**src/rtl/rhd2000_sequencer.sv**
```systemverilog
// Purpose: slot scheduler for one RHD2000 SPI master. It sends a sync pulse and a command in every
//          slot, and it retires each reply against the command issued two slots earlier.
// Latency: first sync 1 cycle after enable_i is sampled; reply outputs 1 cycle after capture.
// Backpressure: 1-deep host mailbox (valid/ready); there is no backpressure on the sample or reply outputs.
// Ports: clk_i/reset_n_i          clock and async active-low reset
//        enable_i                  run frames back-to-back while high
//        spi_cmd_o/spi_sync_o      command word and start pulse to the SPI master
//        spi_reply_i               reply word from the SPI master
//        host_cmd_*                mailbox write side (16-bit command, valid/ready)
//        host_reply_*, sample_*    retired replies (1-cycle valid pulses)
//        frame_start_o, frame_cnt_o, busy_o   frame status
module rhd2000_sequencer #(
  parameter int          NUM_CH      = 32,
  parameter int          NUM_AUX     = 3,
  parameter int          SLOT_CYCLES = 36,
  parameter logic [15:0] DUMMY_CMD   = 16'hFF00
) (
  input  logic        clk_i,
  input  logic        reset_n_i,
  input  logic        enable_i,
  output logic [15:0] spi_cmd_o,
  output logic        spi_sync_o,
  input  logic [15:0] spi_reply_i,
  input  logic [15:0] host_cmd_i,
  input  logic        host_cmd_valid_i,
  output logic        host_cmd_ready_o,
  output logic [15:0] host_reply_o,
  output logic        host_reply_valid_o,
  output logic [15:0] sample_o,
  output logic [5:0]  sample_ch_o,
  output logic        sample_valid_o,
  output logic        frame_start_o,
  output logic [31:0] frame_cnt_o,
  output logic        busy_o
);

  localparam int NSLOT = NUM_CH + NUM_AUX;
  localparam int SW    = $clog2(NSLOT);
  localparam int CW    = $clog2(SLOT_CYCLES);
  localparam logic [CW-1:0] LAST_CYC   = CW'(SLOT_CYCLES - 1);
  localparam logic [SW-1:0] LAST_SLOT  = SW'(NSLOT - 1);
  localparam logic [SW-1:0] NUM_CH_S   = SW'(NUM_CH);
  localparam logic [SW-1:0] FLUSH_LAST = SW'(1);

  typedef enum logic [1:0] {S_IDLE, S_RUN, S_FLUSH} state_e;
  typedef enum logic [1:0] {K_CONV, K_HOST, K_DUMMY} kind_e;
  typedef struct packed {
    logic       vld;
    kind_e      kind;
    logic [5:0] ch;
  } tag_t;

  state_e        state_q, state_d;
  logic [CW-1:0] cyc_q, cyc_d;
  logic [SW-1:0] slot_q, slot_d;
  logic [15:0]   cmd_q, cmd_d;
  // tag_cur is the slot in flight; tag_h1 is two slots back and is the slot the current capture answers.
  tag_t          tag_cur_q, tag_cur_d, tag_h0_q, tag_h0_d, tag_h1_q, tag_h1_d;
  logic          mbox_full_q, mbox_full_d;
  logic [15:0]   mbox_q, mbox_d;
  logic [31:0]   frame_cnt_q, frame_cnt_d;
  logic [15:0]   sample_q, sample_d;
  logic [5:0]    sample_ch_q, sample_ch_d;
  logic          sample_vld_q, sample_vld_d;
  logic [15:0]   host_reply_q, host_reply_d;
  logic          host_reply_vld_q, host_reply_vld_d;

  logic          active, slot_start, slot_end, in_conv, take_host;
  logic [5:0]    slot_ch;
  kind_e         sel_kind;
  logic [15:0]   sel_cmd;

  assign active     = (state_q != S_IDLE);
  assign slot_start = active && (cyc_q == '0);
  assign slot_end   = active && (cyc_q == LAST_CYC);
  assign in_conv    = (state_q == S_RUN) && (slot_q < NUM_CH_S);
  assign take_host  = (state_q == S_RUN) && !in_conv && mbox_full_q;
  assign slot_ch    = 6'(slot_q);

  // The command is chosen combinationally in c=0, so it appears together with the sync pulse.
  // It is held in cmd_q for the remainder of the slot.
  always_comb begin
    sel_kind = K_DUMMY;
    sel_cmd  = DUMMY_CMD;
    if (in_conv) begin
      sel_kind = K_CONV;
      sel_cmd  = {2'b00, slot_ch, 8'h00};
    end else if (take_host) begin
      sel_kind = K_HOST;
      sel_cmd  = mbox_q;
    end
  end

  always_comb begin
    state_d          = state_q;
    cyc_d            = cyc_q;
    slot_d           = slot_q;
    cmd_d            = cmd_q;
    tag_cur_d        = tag_cur_q;
    tag_h0_d         = tag_h0_q;
    tag_h1_d         = tag_h1_q;
    mbox_full_d      = mbox_full_q;
    mbox_d           = mbox_q;
    frame_cnt_d      = frame_cnt_q;
    sample_d         = sample_q;
    sample_ch_d      = sample_ch_q;
    sample_vld_d     = 1'b0;
    host_reply_d     = host_reply_q;
    host_reply_vld_d = 1'b0;

    // Consumption needs a full mailbox and acceptance needs an empty one, so the two never collide.
    // A command accepted during an aux c=0 therefore waits for the next aux slot.
    if (slot_start && take_host) mbox_full_d = 1'b0;
    if (host_cmd_valid_i && !mbox_full_q) begin
      mbox_full_d = 1'b1;
      mbox_d      = host_cmd_i;
    end

    if (slot_start) begin
      cmd_d     = sel_cmd;
      tag_h1_d  = tag_h0_q;
      tag_h0_d  = tag_cur_q;
      tag_cur_d = '{vld: 1'b1, kind: sel_kind, ch: slot_ch};
    end

    if (active) cyc_d = slot_end ? '0 : cyc_q + CW'(1);

    if (slot_end && tag_h1_q.vld) begin
      case (tag_h1_q.kind)
        K_CONV: begin
          sample_d     = spi_reply_i;
          sample_ch_d  = tag_h1_q.ch;
          sample_vld_d = 1'b1;
        end
        K_HOST: begin
          host_reply_d     = spi_reply_i;
          host_reply_vld_d = 1'b1;
        end
        default: ;
      endcase
    end

    case (state_q)
      S_IDLE: begin
        if (enable_i) begin
          state_d   = S_RUN;
          cyc_d     = '0;
          slot_d    = '0;
          tag_cur_d = '0;
          tag_h0_d  = '0;
          tag_h1_d  = '0;
        end
      end
      S_RUN: begin
        if (slot_end) begin
          if (slot_q == LAST_SLOT) begin
            frame_cnt_d = frame_cnt_q + 32'd1;
            slot_d      = '0;
            if (!enable_i) state_d = S_FLUSH;
          end else begin
            slot_d = slot_q + SW'(1);
          end
        end
      end
      S_FLUSH: begin
        if (slot_end) begin
          if (slot_q == FLUSH_LAST) begin
            state_d = S_IDLE;
            slot_d  = '0;
          end else begin
            slot_d = slot_q + SW'(1);
          end
        end
      end
      default: state_d = S_IDLE;
    endcase
  end

  always_ff @(posedge clk_i or negedge reset_n_i) begin
    if (!reset_n_i) begin
      state_q          <= S_IDLE;
      cyc_q            <= '0;
      slot_q           <= '0;
      cmd_q            <= DUMMY_CMD;
      tag_cur_q        <= '0;
      tag_h0_q         <= '0;
      tag_h1_q         <= '0;
      mbox_full_q      <= 1'b0;
      mbox_q           <= '0;
      frame_cnt_q      <= '0;
      sample_q         <= '0;
      sample_ch_q      <= '0;
      sample_vld_q     <= 1'b0;
      host_reply_q     <= '0;
      host_reply_vld_q <= 1'b0;
    end else begin
      state_q          <= state_d;
      cyc_q            <= cyc_d;
      slot_q           <= slot_d;
      cmd_q            <= cmd_d;
      tag_cur_q        <= tag_cur_d;
      tag_h0_q         <= tag_h0_d;
      tag_h1_q         <= tag_h1_d;
      mbox_full_q      <= mbox_full_d;
      mbox_q           <= mbox_d;
      frame_cnt_q      <= frame_cnt_d;
      sample_q         <= sample_d;
      sample_ch_q      <= sample_ch_d;
      sample_vld_q     <= sample_vld_d;
      host_reply_q     <= host_reply_d;
      host_reply_vld_q <= host_reply_vld_d;
    end
  end

  assign spi_cmd_o          = slot_start ? sel_cmd : cmd_q;
  assign spi_sync_o         = slot_start;
  assign frame_start_o      = slot_start && (state_q == S_RUN) && (slot_q == '0);
  assign host_cmd_ready_o   = !mbox_full_q;
  assign host_reply_o       = host_reply_q;
  assign host_reply_valid_o = host_reply_vld_q;
  assign sample_o           = sample_q;
  assign sample_ch_o        = sample_ch_q;
  assign sample_valid_o     = sample_vld_q;
  assign frame_cnt_o        = frame_cnt_q;
  assign busy_o             = active;

endmodule
```
**config.mk**
```make
export PLATFORM = ihp-sg13g2
export DESIGN_NAME = rhd2000_sequencer
export DESIGN_NICKNAME = d
export VERILOG_FILES = /design/src/rtl/rhd2000_sequencer.sv
export SDC_FILE = /design/constraint.sdc
export NUM_CORES = 1
export LEC_CHECK = 0
export ABC_AREA = 1
export BUFFER_PORTS_ARGS = -buffer_cell sg13g2_buf_2
export CELL_PAD_IN_SITES_DETAIL_PLACEMENT = 0
export CELL_PAD_IN_SITES_GLOBAL_PLACEMENT = 2
export CORE_MARGIN = 18
export CORE_UTILIZATION = 30
export CTS_BUF_LIST = sg13g2_buf_4 sg13g2_buf_8 sg13g2_buf_16
export DETAILED_ROUTE_END_ITERATION = 12
export PLACE_DENSITY = 0.69
export SLEW_MARGIN = 25
export SYNTH_ARGS = -nofsm -noshare
export SYNTH_HDL_FRONTEND = slang
export SYNTH_SLANG_ARGS = --single-unit
```
**constraint.sdc**
```tcl
create_clock -name clk_i -period 1.7 [get_ports clk_i]
set_input_delay 0.085 -clock clk_i [delete_from_list [all_inputs] [get_ports clk_i]]
set_output_delay 0.085 -clock clk_i [all_outputs]
set_load 0.05 [all_outputs]
```
==> summary.txt <==
Psw: 2.72 mW
Worst-Margin Slew: 342 ps
FILL cells: 2135
Worst stage delay on the critical path: 190 ps
First-pass GRT wire length: 35600 µm
DP Cell Count: 795
GRT Util Overall: 0.0586
Die Area: 52200 µm²
Proportion of layout cells with a drive suffix above 1: 0.267
CTS tree: built
Seq/Total Area, Yosys: 0.644
Syn Inst Count: 604
Static leakage: 1410 nW
Worst-path maximum fanout: 7
Clock power frac: 0.331
Synth Register Bits: 146
DRC: 0
Reg area: 7160 µm²
Synth warn: 1
Syn Area/Cell: 18.4 µm²
Kind of critical path: flip-flop to primary output
Num tapcells: 0
Cell Area, Synth: 11100 µm²
Cell-internal power: 9.45 mW
Area share of the largest cell type after synthesis: 0.644
Ranking of synthesized cells by area: dfrbpq_1, a21oi_1, nor2_1, inv_1, o21ai_1
Clock Skews: 4.64 ps
Most used routing layer: Metal2
DR vias: 5048
Switching part of the total: 0.223
PwrDens: 772 nW/µm²
Hold Path Class: primary input to flip-flop
Starting Density: 0.306
CTS H-tree lvls: 5
Antenna diodes: 0
CP top delay family: buffers and inverters
Clk sinks: 146
CP Launch Type: flip-flop
Max-fanout violation count: 1
Buf+Inv Stages, Crit Path: 7
VDD IR max: 12.3 mV
Grt Metal2 use: 0.132
CTS Buf Count: 49
Comb pwr share: 0.205
Critical path data arrival time: 1640 ps
Setup crit end kind: primary output
CP Cell Sequence: nor2_2 -> inv_2 -> nor3_2 -> nand4_1 -> buf_2 -> buf_8 -> buf_16 -> a22oi_1 -> o21ai_1 -> buf_1 -> inv_2 -> buf_8
Slew HR: 0.864
Worst skew pair latency: 370 ps
I/O pin total: 128
Number of global-route vias before repair: 5463
Initial antenna violation count: 0
Detailed Route WL: 23100 µm
Final WS setup: -28.0 ps
CTS max path bufs: 3
Row count: 50
Failing checks: max-fanout violations, negative setup slack
Count of input and output buffers: 127
Area of the multi-input gates: 3370 µm²
Metal3 Usage GRT: 0.105
Status: finished with violations
Period utilisation layout: 1.02
Final non-filler cell area: 15700 µm²
ANT nets after route: 0
Clock root cell: buf_8
Fin cells: 934
Placeable core area: 36300 µm²
Synth area leader: dfrbpq_1
Final worst path period need: 1730 ps
Placed instance area: 12800 µm²
CP max-delay cell: dfrbpq_2
RSZ-0062 raised after global routing: yes
Hpwl dp: 17200 µm
Final setup vio count: 3
DR WL/cell: 24.8 µm
Synth Flop Type: dfrbpq_1
Fin nets: 957
P&R area growth vs syn: 41.8%
RD Place Congestion: 0.533
Max_cap viols: 0
Vert. Die Dim: 228 µm
Clk slew on worst S/H paths: 30 ps
DR iter-0 viols: 183
Yosys cell types: 29
Sequential power share: 0.464
Final hold vios: 0
DR vias/cell: 5.40
Pins Over Slew Limit: 0
Syn_nets: 640
Die width: 228 µm
Metal4 usage: 0
Largest net degree at the start of global routing: 17
Worst EP required: 1620 ps
Pre-Repair DR Iteration Count: 4
Grt ovf: 0
Fmax: 579 MHz
flip-flops by register name, summed over array words and instances (netlist names):
| name | cells |
|---|---|
| cmd_q | 16 |
| cyc_q | 6 |
| frame_cnt_o | 32 |
| host_reply_o | 16 |
| host_reply_valid_o | 1 |
| mbox_full_q | 1 |
| mbox_q | 16 |
| sample_ch_o | 6 |
| sample_o | 16 |
| sample_valid_o | 1 |
| slot_ch | 6 |
| state_q | 2 |
| tag_cur_q | 9 |
| tag_h0_q | 9 |
| tag_h1_q | 9 |
Yosys cell counts, types with 3 or more instances:
cell,count
a21oi_1,77
a22oi_1,7
buf_1,22
dfrbpq_1,146
inv_1,89
inv_2,3
mux2_1,15
nand2_1,34
nand2b_1,4
nand3_1,8
nand4_1,11
nor2_1,83
nor2b_1,7
nor3_1,13
nor3_2,6
o21ai_1,43
xnor2_1,12
xor2_1,9
routing by layer:
| metal | vias to the layer above | wire (µm) |
|---|---|---|
| Metal1 | 2733 | - |
| Metal2 | 2282 | 11600 |
| Metal3 | 33 | 11300 |
| Metal4 | 0 | 252 |
| Metal5 | - | 0 |
power groups by stage:
| stage | Clock, mW | Combinational [mW] | Sequential [mW] |
|---|---|---|---|
| 2_1_floorplan | 0 | 1.24 | 5.64 |
| 3_3_place_gp | 0 | 1.87 | 5.67 |
| 3_5_place_dp | 0 | 1.88 | 5.68 |
| 4_1_cts | 4.11 | 2.17 | 5.65 |
| 5_1_grt | 4.28 | 2.74 | 5.70 |
| 6_report | 4.03 | 2.49 | 5.65 |
cells in the final DEF (no fill, tap or decap), drive strengths merged:
cell and n:
nor2b 8, nor3 19, dlygate4sd3 35, nand3b 1, xor2 9, or3 1
nor4 2, dfrbpq 146, a21o 1, nand3 8, inv 107, xnor2 12
and2 1, nand2 35, nor2 84, mux2 15, a221oi 2, and3 2
buf 304, o21ai 43, a21oi 77, a22oi 7, nand4 11, nand2b 4
through the flow:
stage / worst slack, ps / util / setup TNS [ps] / power, mW / hold WS (ps)
after floorplan: -54.7 / - / -70.7 / 6.88 / 166
after global routing: -191 / 0.434 / -3940 / 12.7 / 252
after CTS: -62.8 / 0.421 / -796 / 11.9 / 246
after detailed placement: 14.4 / 0.353 / 0 / 7.57 / 271
final: -28.0 / 0.434 / -35.4 / 12.2 / 273
after global placement: 71.1 / 0.353 / 0 / 7.53 / 267
timing repair:
item / CTS / global route
setup buffers: 14 / 28
pin swaps: 9 / 17
gates resized for setup: 43 / 40
hold buffers: 35 / 0
endpoints found under the hold margin: 52 / 0
setup endpoints to repair: 17 / 31
area by class of cell:
cell class,count,share of cell area
clock inverter,15,0.00518
timing repair buffer,290,0.198
inverter,92,0.0328
clock buffer,49,0.0955
multi-input combinational,342,0.214
sequential,146,0.455
kinds of logic after synthesis:
kind of cell	synth area share
DFF	0.644
muxes	0.0245
xor gates and xnor gates	0.0275
AOI/OAI and AO/OA	0.109
and+or+nand+nor	0.133
buffers and inverters	0.0626
final timing paths:
kind                                        from  depth (start not counted)                       to  slack (ps)
max                           cyc_q[1]$_DFF_PN0_                         12             spi_cmd_o[9]         -30
min                                host_cmd_i[4]                          3    mbox_q[4]$_DFFE_PN0P_         270
max reg2reg                   cyc_q[1]$_DFF_PN0_                         17       cmd_q[9]$_DFF_PN1_          10
min reg2reg                tag_h0_q[4]$_DFF_PN0_                          2    tag_h0_q[4]$_DFF_PN0_         280
max in group asynchronous              reset_n_i                          5  sample_o[4]$_DFFE_PN0P_         740
min in group asynchronous              reset_n_i                          2       cmd_q[4]$_DFF_PN0_         330
worst register-to-register path, stage delays in order, from the launching register on:
cell	delay (ps)
dfrbpq_2	190
nor2_2	60
inv_2	40
nor3_2	70
nand4_1	170
buf_2	150
buf_8	100
buf_16	80
a22oi_1	110
o21ai_1	100
buf_1	80
buf_2	70
buf_2	70
buf_1	60
buf_1	60
buf_1	60
buf_1	60
buf_1	60
Power figures use the tool's default switching activity.
